File: src/rtl/pipelined_adder_pkg.sv
// Shared helpers for the pipelined adder: chunk sizing and the
// elaboration-time legality check for the WIDTH/STAGES pair.
package pipelined_adder_pkg;

  // Bits consumed per pipeline stage; a zero stage count is reported by
  // stages_ok, so it is mapped to a harmless value here to avoid a divide by zero.
  function automatic int unsigned chunk_width(input int unsigned width,
                                              input int unsigned stages);
    if (stages == 0) return width;
    return width / stages;
  endfunction

  // True when the operand splits into STAGES equal, non-empty chunks.
  function automatic bit stages_ok(input int unsigned width,
                                   input int unsigned stages);
    if (width < 1) return 1'b0;
    if (stages < 1) return 1'b0;
    return (width % stages) == 0;
  endfunction

endpackage

File: src/rtl/pipelined_adder_stage.sv
// One pipeline stage of the pipelined adder.
// Adds chunk IDX of the operands plus the incoming carry, and registers the
// valid bit, the chunk carry, the sum bits produced so far and the operand
// bits not yet consumed.
// Optional feature macro: PIPELINED_ADDER_OVF_EN (adds the ovf register).
// Ports:
//   clk, rst_n         clock, asynchronous active-low reset
//   load               stage may capture this cycle (its ready)
//   valid_in           upstream valid
//   carry_in           carry from the previous stage (c_in for stage 0)
//   a_in, b_in         operand bits still in flight (consumed bits are zero)
//   sum_in             sum bits produced by earlier stages
//   valid, carry       registered valid and chunk carry
//   a_out, b_out       registered operands with this chunk cleared
//   sum_out            registered partial sum including this chunk
//   ovf                registered signed overflow of this chunk's top bit
module pipelined_adder_stage #(
  parameter int unsigned WIDTH = 32,
  parameter int unsigned CHUNK = 8,
  parameter int unsigned IDX   = 0
) (
  input  logic             clk,
  input  logic             rst_n,
  input  logic             load,
  input  logic             valid_in,
  input  logic             carry_in,
  input  logic [WIDTH-1:0] a_in,
  input  logic [WIDTH-1:0] b_in,
  input  logic [WIDTH-1:0] sum_in,
  output logic             valid,
  output logic             carry,
  output logic [WIDTH-1:0] a_out,
  output logic [WIDTH-1:0] b_out,
  output logic [WIDTH-1:0] sum_out
`ifdef PIPELINED_ADDER_OVF_EN
  ,
  output logic             ovf
`endif
);

  localparam int unsigned LO = IDX * CHUNK;
  localparam int unsigned HI = LO + CHUNK;
  // Bits below HI have been consumed once this stage has added its chunk.
  localparam logic [WIDTH-1:0] DONE_MASK = {WIDTH{1'b1}} >> (WIDTH - HI);

  logic [CHUNK:0]     chunk_res;
  logic [WIDTH-1:0]   sum_next;
  logic [WIDTH-1:0]   a_next;
  logic [WIDTH-1:0]   b_next;

  // Chunk add with carry-out in the MSB.
  assign chunk_res = {1'b0, a_in[LO +: CHUNK]} + {1'b0, b_in[LO +: CHUNK]}
                   + {{CHUNK{1'b0}}, carry_in};
  assign sum_next  = sum_in | (WIDTH'(chunk_res[CHUNK-1:0]) << LO);
  // Consumed chunks are cleared rather than carried down the pipe.
  assign a_next    = a_in & ~DONE_MASK;
  assign b_next    = b_in & ~DONE_MASK;

  always_ff @(posedge clk or negedge rst_n) begin
    if (!rst_n) begin
      valid   <= 1'b0;
      carry   <= 1'b0;
      a_out   <= '0;
      b_out   <= '0;
      sum_out <= '0;
    end else if (load) begin
      valid <= valid_in;
      if (valid_in) begin
        carry   <= chunk_res[CHUNK];
        a_out   <= a_next;
        b_out   <= b_next;
        sum_out <= sum_next;
      end
    end
  end

`ifdef PIPELINED_ADDER_OVF_EN
  // Carry into the chunk's top bit is a^b^s there; XOR with the carry out.
  logic ovf_next;
  assign ovf_next = a_in[HI-1] ^ b_in[HI-1] ^ chunk_res[CHUNK-1] ^ chunk_res[CHUNK];

  always_ff @(posedge clk or negedge rst_n) begin
    if (!rst_n) begin
      ovf <= 1'b0;
    end else if (load && valid_in) begin
      ovf <= ovf_next;
    end
  end
`endif

endmodule

File: src/rtl/pipelined_adder.sv
// Pipelined ripple-carry adder: sum = (a + b + c_in) mod 2^WIDTH with the
// true carry-out, produced STAGES cycles after acceptance. Valid/ready on
// both sides with full backpressure, one transaction per cycle.
// Optional feature macro: PIPELINED_ADDER_OVF_EN (adds the ovf output).
// Ports:
//   clk, rst_n             clock, asynchronous active-low reset
//   in_valid, in_ready     input handshake (in_ready is combinational)
//   a, b, c_in             operands and carry-in
//   out_valid, out_ready   output handshake
//   sum, c_out             result and carry out of bit WIDTH-1
//   ovf                    signed overflow (only with PIPELINED_ADDER_OVF_EN)
module pipelined_adder
  import pipelined_adder_pkg::*;
#(
  parameter int unsigned WIDTH  = 32,
  parameter int unsigned STAGES = 4
) (
  input  logic             clk,
  input  logic             rst_n,
  input  logic             in_valid,
  output logic             in_ready,
  input  logic [WIDTH-1:0] a,
  input  logic [WIDTH-1:0] b,
  input  logic             c_in,
  output logic             out_valid,
  input  logic             out_ready,
  output logic [WIDTH-1:0] sum,
  output logic             c_out
`ifdef PIPELINED_ADDER_OVF_EN
  ,
  output logic             ovf
`endif
);

  localparam int unsigned CHUNK = chunk_width(WIDTH, STAGES);

  if (!stages_ok(WIDTH, STAGES)) begin : g_cfg_err
    $fatal(1, "pipelined_adder: STAGES must be >= 1 and divide WIDTH");
  end

  // Index 0 is the input side; index k+1 holds the registers of stage k.
  logic [STAGES:0] vld;
  logic [STAGES:0] cry;
  logic [STAGES:0] rdy;
  logic [WIDTH-1:0] a_p [STAGES+1];
  logic [WIDTH-1:0] b_p [STAGES+1];
  logic [WIDTH-1:0] s_p [STAGES+1];
`ifdef PIPELINED_ADDER_OVF_EN
  logic ovf_s [STAGES];
`endif

  assign vld[0] = in_valid;
  assign cry[0] = c_in;
  assign a_p[0] = a;
  assign b_p[0] = b;
  assign s_p[0] = '0;

  // Ready ripples back from the consumer; an empty stage is always ready.
  assign rdy[STAGES] = out_ready;
  assign in_ready    = rdy[0];

  for (genvar k = 0; k < STAGES; k++) begin : g_stage
    assign rdy[k] = !vld[k+1] || rdy[k+1];

    pipelined_adder_stage #(
      .WIDTH (WIDTH),
      .CHUNK (CHUNK),
      .IDX   (k)
    ) u_stage (
      .clk      (clk),
      .rst_n    (rst_n),
      .load     (rdy[k]),
      .valid_in (vld[k]),
      .carry_in (cry[k]),
      .a_in     (a_p[k]),
      .b_in     (b_p[k]),
      .sum_in   (s_p[k]),
      .valid    (vld[k+1]),
      .carry    (cry[k+1]),
      .a_out    (a_p[k+1]),
      .b_out    (b_p[k+1]),
      .sum_out  (s_p[k+1])
`ifdef PIPELINED_ADDER_OVF_EN
      ,
      .ovf      (ovf_s[k])
`endif
    );
  end

  // Results come straight from the last stage's registers.
  assign out_valid = vld[STAGES];
  assign sum       = s_p[STAGES];
  assign c_out     = cry[STAGES];
`ifdef PIPELINED_ADDER_OVF_EN
  assign ovf       = ovf_s[STAGES-1];
`endif

endmodule

File: config.mk
export PLATFORM = asap7
export DESIGN_NAME = pipelined_adder
export DESIGN_NICKNAME = d
export VERILOG_FILES = /design/src/rtl/pipelined_adder_pkg.sv /design/src/rtl/pipelined_adder_stage.sv /design/src/rtl/pipelined_adder.sv
export SDC_FILE = /design/constraint.sdc
export NUM_CORES = 1
export LEC_CHECK = 0
export BUFFER_PORTS_ARGS = -buffer_cell BUFx4_ASAP7_75t_R
export CORE_MARGIN = 1.5
export CORE_UTILIZATION = 40
export CORNER = TC
export DETAILED_ROUTE_END_ITERATION = 8
export PLACE_DENSITY = 0.7
export REMOVE_ABC_BUFFERS = 1
export SETUP_SLACK_MARGIN = 40.0
export SYNTH_ARGS = -nofsm -noshare
export SYNTH_HDL_FRONTEND = slang
export SYNTH_SLANG_ARGS = --single-unit
File: constraint.sdc
# times in ps, capacitances in fF
create_clock -name clk -period 422 [get_ports clk]
set_input_delay 42.2 -clock clk [delete_from_list [all_inputs] [get_ports clk]]
set_output_delay 42.2 -clock clk [all_outputs]
set_load 3 [all_outputs]
==> results.cfg, run 1 <==
[route]
routedWlPerCell_microns = 1.72
first_pass_iters = 2
dr_wl_m3_mm = 1.18
ant_nets = 0
vias = 7929
m2_length_microns = 822
drt_iter0_markers = 227
routed_wl_mm = 2.23
drc = 0
dr_wl_m4_microns = 141
viasPerCell = 6.12

[clock_network]
path_clk_slew_ps = 18
numCtsBuffers = 17
cts_tree = built
cts_setup_buffers = 0
cts.repair.resized = 0
cts.sinks = 184
clock_latency_ps = 87
clk_path_buf_depth = 2
cts-root-buf = BUFx4
cts-htree-levels = 4
hold_buffers = 65

[sta]
tightestPinTransition_ps = 175
period_share_pct = 85.8
setup_viol = 0
slew_violations = 0
hold_viol = 0
fmax_mhz = 2760
slew_headroom_pct = 45.2
tns_ps = 0
setup_slack_ps = 59.9
rsz0062_at_grt = no
fin_crit_ps = 362
clock_skew_ps = 6.85

[critical_path]
worst-path-max-fanout = 9
cp_top_family = simple AND/OR/NAND/NOR gates
critPathBufInv = 2
timing.rr.end = g_stage[1].u_stage.sum_out[14]$_DFFE_PN0P_
slowest_stage = DFFASRHQNx1
required_ps = 380
endpoint_kind = output pin
reg2reg_slack_ps = 63
cpPeakStageDelay_ps = 76
reg2regPathDepth = 10
critPathMostFrequentCell = OR3x1
crit_type = reg -> out
worstPathArrival_ps = 320
r2r_start = g_stage[0].u_stage.carry$_DFFE_PN0P_
start_kind = flop
cp.depth = 4
path_cells = OR3x1 > OR3x1 > BUFx3 > BUFx4

[synthesis]
synth_largest_area_cell = DFFASRHQNx1
synth.avg_cell_area_sq_um = 0.165
synth_area_leaders = DFFASRHQNx1 53%, AOI21x1 6.7%, OA21x2 4.3%, NAND2x1 3.9%, NOR2x1 3.6%
syn_area_sq_um = 131
synth_top_area_share_pct = 53.4
synth.ff_latch_count = 184
yosys_warnings = 1
yosysSeqAreaShare_pct = 53.4
synthCells = 792
ys_types = 28

[die]
coreArea_sq_um = 321
die_y_microns = 21.1
ios = 104
dieArea_sq_um = 444
num_rows = 66
die_x_microns = 21.1
start_util_pct = 40.7

[worst_hold_path]
min_path_cells = 3
hold_path_end = g_stage[0].u_stage.b_out[20]$_DFFE_PN0P_
min_from = b[20]
hold_path_class = in -> reg

[placed_design]
portBuffers = 103
routabilityCongestion = 0.530
dp_slack_ps = 68.1
hpwl_mm = 1.61

[power_and_ir_drop]
powerDensity_nw_per_um2 = 12100
leakage_nw = 106
peakVddDrop_v = 0.00323

[cells_and_area]
fin_util_pct = 50.5
final_cell_mix = 184 x DFFASRHQNx1, 184 x TIEHIx1, 103 x BUFx4, 82 x BUFx2, 75 x AOI21x1
syn2layout_area_growth_pct = 24.2
n_antenna_cell = 0
drive_gt1_share_pct = 40.6
nets = 1229

[global_routing]
grt_overflow_total = 0
grt_max_degree = 87
grt_first_pass_wirelength_mm = 3.64
grt_usage_pct = 6.31
grt_pass1_vias = 7846

[outcome]
status = finished, final reports clean

[flow_run]
maxCapViolCount = 0
stage by stage:
stage	power, mW	hold WS [ps]	std cells	instance area [sq um]
floorplan	1.42	21.0	931	135
global placement	1.58	56.9	1184	151
detailed placement	1.59	57.6	1184	151
CTS	1.98	0.0175	1280	161
global route	2.04	0.129	1296	162
finish	1.97	4.57	1296	162
cell families after synthesis:
kind of cell	share of synthesized area, %
XOR/XNOR	5.89
AO/OA/AOI/OAI	16.5
flip-flops	53.4
AND/OR/NAND/NOR	14.7
buffers and inverters	4.92
adder cells (fa/ha/maj)	4.56
other	0.0335
how the worst max path moves through the flow:
stage                                    startpoint                                         end  slack, ps
2_1_floorplan  g_stage[2].u_stage.valid$_DFFE_PN0P_  g_stage[2].u_stage.sum_out[18]$_DFFE_PN0P_        -47
3_3_place_gp   g_stage[0].u_stage.carry$_DFFE_PN0P_  g_stage[1].u_stage.sum_out[14]$_DFFE_PN0P_         72
3_5_place_dp   g_stage[0].u_stage.carry$_DFFE_PN0P_  g_stage[1].u_stage.sum_out[14]$_DFFE_PN0P_         68
4_1_cts        g_stage[3].u_stage.valid$_DFFE_PN0P_                                    in_ready         59
5_1_grt        g_stage[3].u_stage.valid$_DFFE_PN0P_                                    in_ready         49
6_report       g_stage[3].u_stage.valid$_DFFE_PN0P_                                    in_ready         60
worst register-to-register path: stages (launching register included):
cell,delay (ps)
DFFASRHQNx1,65
INVx1,19
FAx1,26
INVx1,21
FAx1,29
MAJx2,37
MAJx2,31
MAJx2,30
MAJx2,30
XOR2x2,33
OA21x2,20
power by group:
part           total, mW  internal, mW  switching, mW
logic              0.749         0.423          0.326
clock network      0.391         0.191          0.200
registers          0.829         0.704          0.125
per-layer routing:
metal  share of wire (%)  vias to the layer above  global-route usage [%]
M5                   4.0                        0                    2.01
M6                     0                        0                       0
M4                   6.3                       86                    1.61
M3                    53                      290                    13.5
M7                     0                        -                       0
M1                     -                     3091                       -
M2                    37                     4462                    13.6
registers in the layout, indices dropped and copies added, names as in the netlist:
register	count
g_stage.u_stage.b_out	48
g_stage.u_stage.valid	4
g_stage.u_stage.sum_out	80
g_stage.u_stage.a_out	48
g_stage.u_stage.carry	4
synth_stat cells:
cell         count
MAJx2           33
AO21x1          19
AOI21x1         75
BUFx3            7
AND2x2          52
BUFx2           31
DFFASRHQNx1    184
OR2x2           11
OR3x1            5
OA21x2          55
AND2x4           1
OAI21x1          2
XOR2x2          23
NOR2x1          54
TIEHIx1          1
XNOR2x2         25
AO22x1           4
AO21x2          37
OA211x2          2
BUFx6f           4
FAx1             8
NAND2x1         58
AOI211x1         2
AND3x1          38
INVx1           56
OA22x2           1
AOI22x1          2
BUFx12f          2
final cells by class:
class	count	area (sq um)
clock inverter	12	1.75
tie	184	8.05
sequential	184	69.8
timing repair buffer	202	18.4
tap	132	3.85
multi-input combinational	507	54.5
fill	1610	159
inverter	56	2.45
clock buffer	19	3.62
No activity file was read; power rests on OpenSTA's default activity.
==> run 2: changes to the inputs <==
--- a/config.mk
+++ b/config.mk
@@ -5,7 +5,7 @@
 export SDC_FILE = /design/constraint.sdc
 export NUM_CORES = 1
 export LEC_CHECK = 0
-export BUFFER_PORTS_ARGS = -buffer_cell BUFx4_ASAP7_75t_R
+export BUFFER_PORTS_ARGS = -buffer_cell BUFx2_ASAP7_75t_R
 export CORE_MARGIN = 1.5
 export CORE_UTILIZATION = 40
 export CORNER = TC
==> run 2 against run 1 <==
Clock-buffer cell count increased by 1; worst hold slack worse by 2.7 ps; combinational power down 3.9%; routed wire length fell by 0.72%; sequential power is essentially flat; core utilization down 0.22 points; global-route usage barely moved; cell count up 1.4%; sequential share of layout area grew 0.19 points; design area is 0.43% lower; critical path depth up 2; critical path type is now reg -> reg; critical endpoint is now g_stage[0].u_stage.a_out[24]$_DFFE_PN0P_; largest power group unchanged.
==> results.cfg, run 2 (same netlist as run 1, synthesis figures left out) <==
[placed_design]
portBuffers = 103
post_dp_cell_area_sq_um = 148
routabilityCongestion = 0.528
hpwl_mm = 1.61

[die]
dieArea_sq_um = 444
die_y_microns = 21.1
num_rows = 66
die_x_microns = 21.1
ios = 104
coreArea_sq_um = 321
start_util_pct = 40.7

[sta]
rsz0062_at_grt = no
fin_crit_ps = 371
setup_viol = 0
period_share_pct = 88.0
slew_headroom_pct = 47.1
tns_ps = 0
clock_skew_ps = 6.24
fin_hold_ws_ps = 1.83
hold_viol = 0
fmax_mhz = 2690
tightestPinTransition_ps = 169
slew_violations = 0

[power_and_ir_drop]
powerDensity_nw_per_um2 = 12300
leakage_nw = 103
peakVddDrop_v = 0.00322

[route]
ant_nets = 0
drc = 0
first_pass_iters = 3
drt_iter0_markers = 224
vias = 7948
routedWlPerCell_microns = 1.68
viasPerCell = 6.05
dr_wl_m4_microns = 153
dr_wl_m3_mm = 1.13
routed_wl_mm = 2.21
topRoutingLayerUsed = M5
m2_length_microns = 831

[cells_and_area]
nFillCells = 1649
fin_area_sq_um = 162
n_antenna_cell = 0
reg_top3 = g_stage.u_stage.sum_out x80, g_stage.u_stage.a_out x48, g_stage.u_stage.b_out x48
final_common_cell = BUFx2
final_cell_mix = 201 x BUFx2, 184 x DFFASRHQNx1, 184 x TIEHIx1, 75 x AOI21x1, 58 x NAND2x1
largest-register = g_stage.u_stage.sum_out
drive_gt1_share_pct = 41.5
fin_util_pct = 50.3
syn2layout_area_growth_pct = 23.6
nets = 1246
largest_reg_flops = 80

[clock_network]
path_clk_slew_ps = 18
cts-htree-levels = 4
cts_setup_buffers = 0
clock_latency_ps = 86
clk_path_buf_depth = 2
hold_buffers = 99
cts.sinks = 184
cts.repair.resized = 0
cts_tree = built
cts-root-buf = BUFx4
numCtsBuffers = 17

[critical_path]
required_ps = 489
endpoint_kind = flop
crit_type = reg -> reg
cp_top_family = simple AND/OR/NAND/NOR gates
slowest_stage = DFFASRHQNx1
path_cells = OR3x1 > OR3x1 > AND2x4 > BUFx6f > NOR2x1 > AO21x2
critPathBufInv = 1
cpPeakStageDelay_ps = 76
worstPathArrival_ps = 438
worst-path-max-fanout = 49
critPathMostFrequentCell = OR3x1
start_kind = flop

[global_routing]
grt_first_pass_wirelength_mm = 3.63
grt_pass1_vias = 7645
grt_overflow_total = 0
grt_max_degree = 73
grt_usage_pct = 6.32

[flow_run]
maxCapViolCount = 0

[outcome]
status = finished, final reports clean

[worst_hold_path]
hold_path_class = in -> async
run 2: per-stage QoR:
step           power, mW  std cells  setup slack (ps)
3_5_place_dp        1.56       1183              62.9
2_1_floorplan       1.42        931             -46.6
4_1_cts             2.00       1314              58.0
3_3_place_gp        1.55       1183              68.5
5_1_grt             2.06       1314              41.8
6_report            1.98       1314              50.8
run 2: area by class of cell:
type	count	area, sq um	area share (%)
Clock buffer	20	3.98	2.46
Clock inverter	12	2.32	1.43
Inverter	56	2.45	1.52
Multi-Input combinational cell	507	54.5	33.7
Sequential cell	184	69.8	43.2
Tap cell	132	3.85	2.38
Tie cell	184	8.05	4.98
Timing Repair Buffer	219	16.7	10.4
run 2: worst min-delay path, cell delays in order:
cell   delay [ps]
BUFx2          13
BUFx2          16
BUFx5          49
run 2: layer usage:
layer | GRT usage [%] | vias to the layer above
M1 | - | 3126
M3 | 13.3 | 295
M5 | 2.08 | 0
M4 | 1.73 | 85
M2 | 13.7 | 4442
M6 | 0 | 0
M7 | 0 | -
run 2: worst paths after layout:
path | startpoint | to | slack (ps) | depth (start not counted)
worst max-delay path | g_stage[3].u_stage.valid$_DFFE_PN0P_ | g_stage[0].u_stage.a_out[24]$_DFFE_PN0P_ | 51 | 6
worst min-delay path | rst_n | g_stage[0].u_stage.b_out[25]$_DFFE_PN0P_ | 2 | 3
worst max register to register | g_stage[3].u_stage.valid$_DFFE_PN0P_ | g_stage[0].u_stage.a_out[24]$_DFFE_PN0P_ | 51 | 6
worst min register to register | g_stage[1].u_stage.b_out[27]$_DFFE_PN0P_ | g_stage[1].u_stage.b_out[27]$_DFFE_PN0P_ | 56 | 1
max in group asynchronous | rst_n | g_stage[3].u_stage.sum_out[10]$_DFFE_PN0P_ | 270 | 4
min in group clk | in_valid | g_stage[0].u_stage.valid$_DFFE_PN0P_ | 7 | 4
run 2: where the power goes:
part	switching [mW]	internal, mW	total (mW)
clock network	0.218	0.217	0.435
registers	0.126	0.704	0.830
logic	0.327	0.393	0.720
total	0.670	1.31	1.98
==> run 3: changes to the inputs <==
--- a/config.mk
+++ b/config.mk
@@ -10,9 +10,10 @@
 export CORE_UTILIZATION = 40
 export CORNER = TC
 export DETAILED_ROUTE_END_ITERATION = 8
-export PLACE_DENSITY = 0.7
+export PLACE_DENSITY = 0.72
 export REMOVE_ABC_BUFFERS = 1
 export SETUP_SLACK_MARGIN = 40.0
+export SLEW_MARGIN = 20
 export SYNTH_ARGS = -nofsm -noshare
 export SYNTH_HDL_FRONTEND = slang
 export SYNTH_SLANG_ARGS = --single-unit
==> constraint.sdc (replaced) <==
# times in ps, capacitances in fF
create_clock -name clk -period 340 [get_ports clk]
set_input_delay 34 -clock clk [delete_from_list [all_inputs] [get_ports clk]]
set_output_delay 34 -clock clk [all_outputs]
set_load 3 [all_outputs]
==> run 3 against run 2 <==
The flow now finishes with violations (negative setup slack); register-to-register slack worse by 57 ps; clock skew rose by 0.17 ps; clock-buffer cell count unchanged; worst hold slack lost 0.085 ps; largest cell class unchanged.
==> results.cfg, run 3 (same netlist as run 1, synthesis figures left out) <==
[route]
routedWlPerCell_microns = 1.69
drc = 0
first_pass_iters = 3
drt_iter0_markers = 124
dr_wl_m4_microns = 158
vias = 8446
dr_wl_m3_mm = 1.23
topRoutingLayerUsed = M5
routed_wl_mm = 2.35
viasPerCell = 6.09
m2_length_microns = 865
ant_nets = 0

[power_and_ir_drop]
p_comb_share_pct = 38.4
powerDensity_nw_per_um2 = 15000
seqPwrFrac_pct = 40.9
finalPower_mw = 2.52
leakage_nw = 112
internal_power_mw = 1.68
power.share.clock_pct = 20.7
peakVddDrop_v = 0.00406
p_sw_share_pct = 33.4
p_switching_mw = 0.843

[clock_network]
cts-htree-levels = 4
cts_tree = built
cts-root-buf = BUFx4
numCtsBuffers = 17
path_clk_slew_ps = 18
clock_latency_ps = 87
clk_path_buf_depth = 2
cts.sinks = 184

[worst_hold_path]
hold_path_class = in -> async

[cells_and_area]
nets = 1318
fin_area_sq_um = 169
n_antenna_cell = 0
stdcell_count = 1386
final_cell_mix = 237 x BUFx2, 184 x DFFASRHQNx1, 184 x TIEHIx1, 75 x AOI21x1, 58 x NAND2x1
reg_top3 = g_stage.u_stage.sum_out x80, g_stage.u_stage.a_out x48, g_stage.u_stage.b_out x48
largest-register = g_stage.u_stage.sum_out
syn2layout_area_growth_pct = 29.0
final_common_cell = BUFx2
drive_gt1_share_pct = 46.4
largest_reg_flops = 80
fin_util_pct = 52.5

[die]
start_util_pct = 40.7
ios = 104
coreArea_sq_um = 321
num_rows = 66
die_x_microns = 21.1
dieArea_sq_um = 444
die_y_microns = 21.1

[sta]
slew_headroom_pct = 55.7
setup_viol = 3
clock_skew_ps = 6.42
hold_viol = 0
slew_violations = 0
fin_crit_ps = 347
tightestPinTransition_ps = 142
setup_slack_ps = -6.51
fmax_mhz = 2890
fin_hold_ws_ps = 1.75
rsz0062_at_grt = yes
tns_ps = -9.77
period_share_pct = 102

[critical_path]
cpPeakStageDelay_ps = 62
worst-path-max-fanout = 2
path_cells = INVx1 > FAx1 > INVx1 > FAx1 > MAJx2 > MAJx2 > MAJx2 > MAJx2 > XOR2x2 > OA21x2
critPathMostFrequentCell = MAJx2
slowest_stage = DFFASRHQNx1
required_ps = 407
cp_top_family = adder cells
crit_type = reg -> reg
critPathBufInv = 2
endpoint_kind = flop
worstPathArrival_ps = 414
start_kind = flop

[placed_design]
portBuffers = 103
dp.cells = 1195
hpwl_mm = 1.65
post_dp_cell_area_sq_um = 149
dp_slack_ps = -5.68
routabilityCongestion = 0.525

[global_routing]
grt_max_degree = 60
grt_usage_pct = 6.58
grt_first_pass_wirelength_mm = 3.78
grt_pass1_vias = 8090
grt_overflow_total = 0

[flow_run]
maxCapViolCount = 0

[outcome]
status = finished with violations
violations = negative setup slack
-- run 3: cell count changes in the layout (fill, tap and decap cells not counted), moves of 5 or more --
| cell | delta |
|---|---|
| BUFx12f | +5 |
| BUFx2 | +36 |
| BUFx3 | +26 |
| INVx1 | -5 |
| INVx2 | +5 |
| NOR2x1 | -12 |
| NOR2x2 | +12 |
-- run 3: tightest hold or removal path: stages --
cell and delay (ps):
BUFx2 13, BUFx2 16, BUFx5 24, BUFx6f 31
-- run 3: area by class of cell --
class                      instances  area (sq um)
clock buffer                      20          3.95
clock inverter                    12          1.74
tap                              132          3.85
sequential                       184          69.8
multi-input combinational        508          55.4
tie                              184          8.05
inverter                          56          2.52
timing repair buffer             290          23.4
fill                            1606           153
-- run 3: timing repair --
item	in CTS	in global routing
gates cloned	0	3
endpoints found under the setup margin	39	61
pin swaps	18	12
endpoints found under the hold margin	114	20
setup buffers	12	7
hold buffers	117	20
-- run 3: path summary, 6_finish.rpt --
path,start,end,slack [ps],cells past startpoint
max,g_stage[0].u_stage.carry$_DFFE_PN0P_,g_stage[1].u_stage.sum_out[14]$_DFFE_PN0P_,-7,10
min,rst_n,g_stage[3].u_stage.sum_out[24]$_DFFE_PN0P_,2,4
max reg2reg,g_stage[0].u_stage.carry$_DFFE_PN0P_,g_stage[1].u_stage.sum_out[14]$_DFFE_PN0P_,-7,10
min reg2reg,g_stage[1].u_stage.a_out[31]$_DFFE_PN0P_,g_stage[1].u_stage.a_out[31]$_DFFE_PN0P_,57,1
max in group asynchronous,rst_n,g_stage[0].u_stage.a_out[21]$_DFFE_PN0P_,284,4
min in group clk,a[0],g_stage[0].u_stage.sum_out[0]$_DFFE_PN0P_,3,4
-- run 3: power by group through the flow --
stage	Clock [mW]	Combinational, mW	Sequential, mW
floorplan	0	0.732	1.03
global placement	0	0.888	1.04
detailed placement	0	0.897	1.05
CTS	0.529	0.948	1.03
global route	0.547	1.02	1.05
finish	0.523	0.969	1.03
-- run 3: per-layer routing --
metal	global-route usage, %	vias to the layer above
M1	-	3273
M2	14.2	4754
M3	14.0	327
M4	1.63	92
M5	2.18	0
M6	0	0
M7	0	-
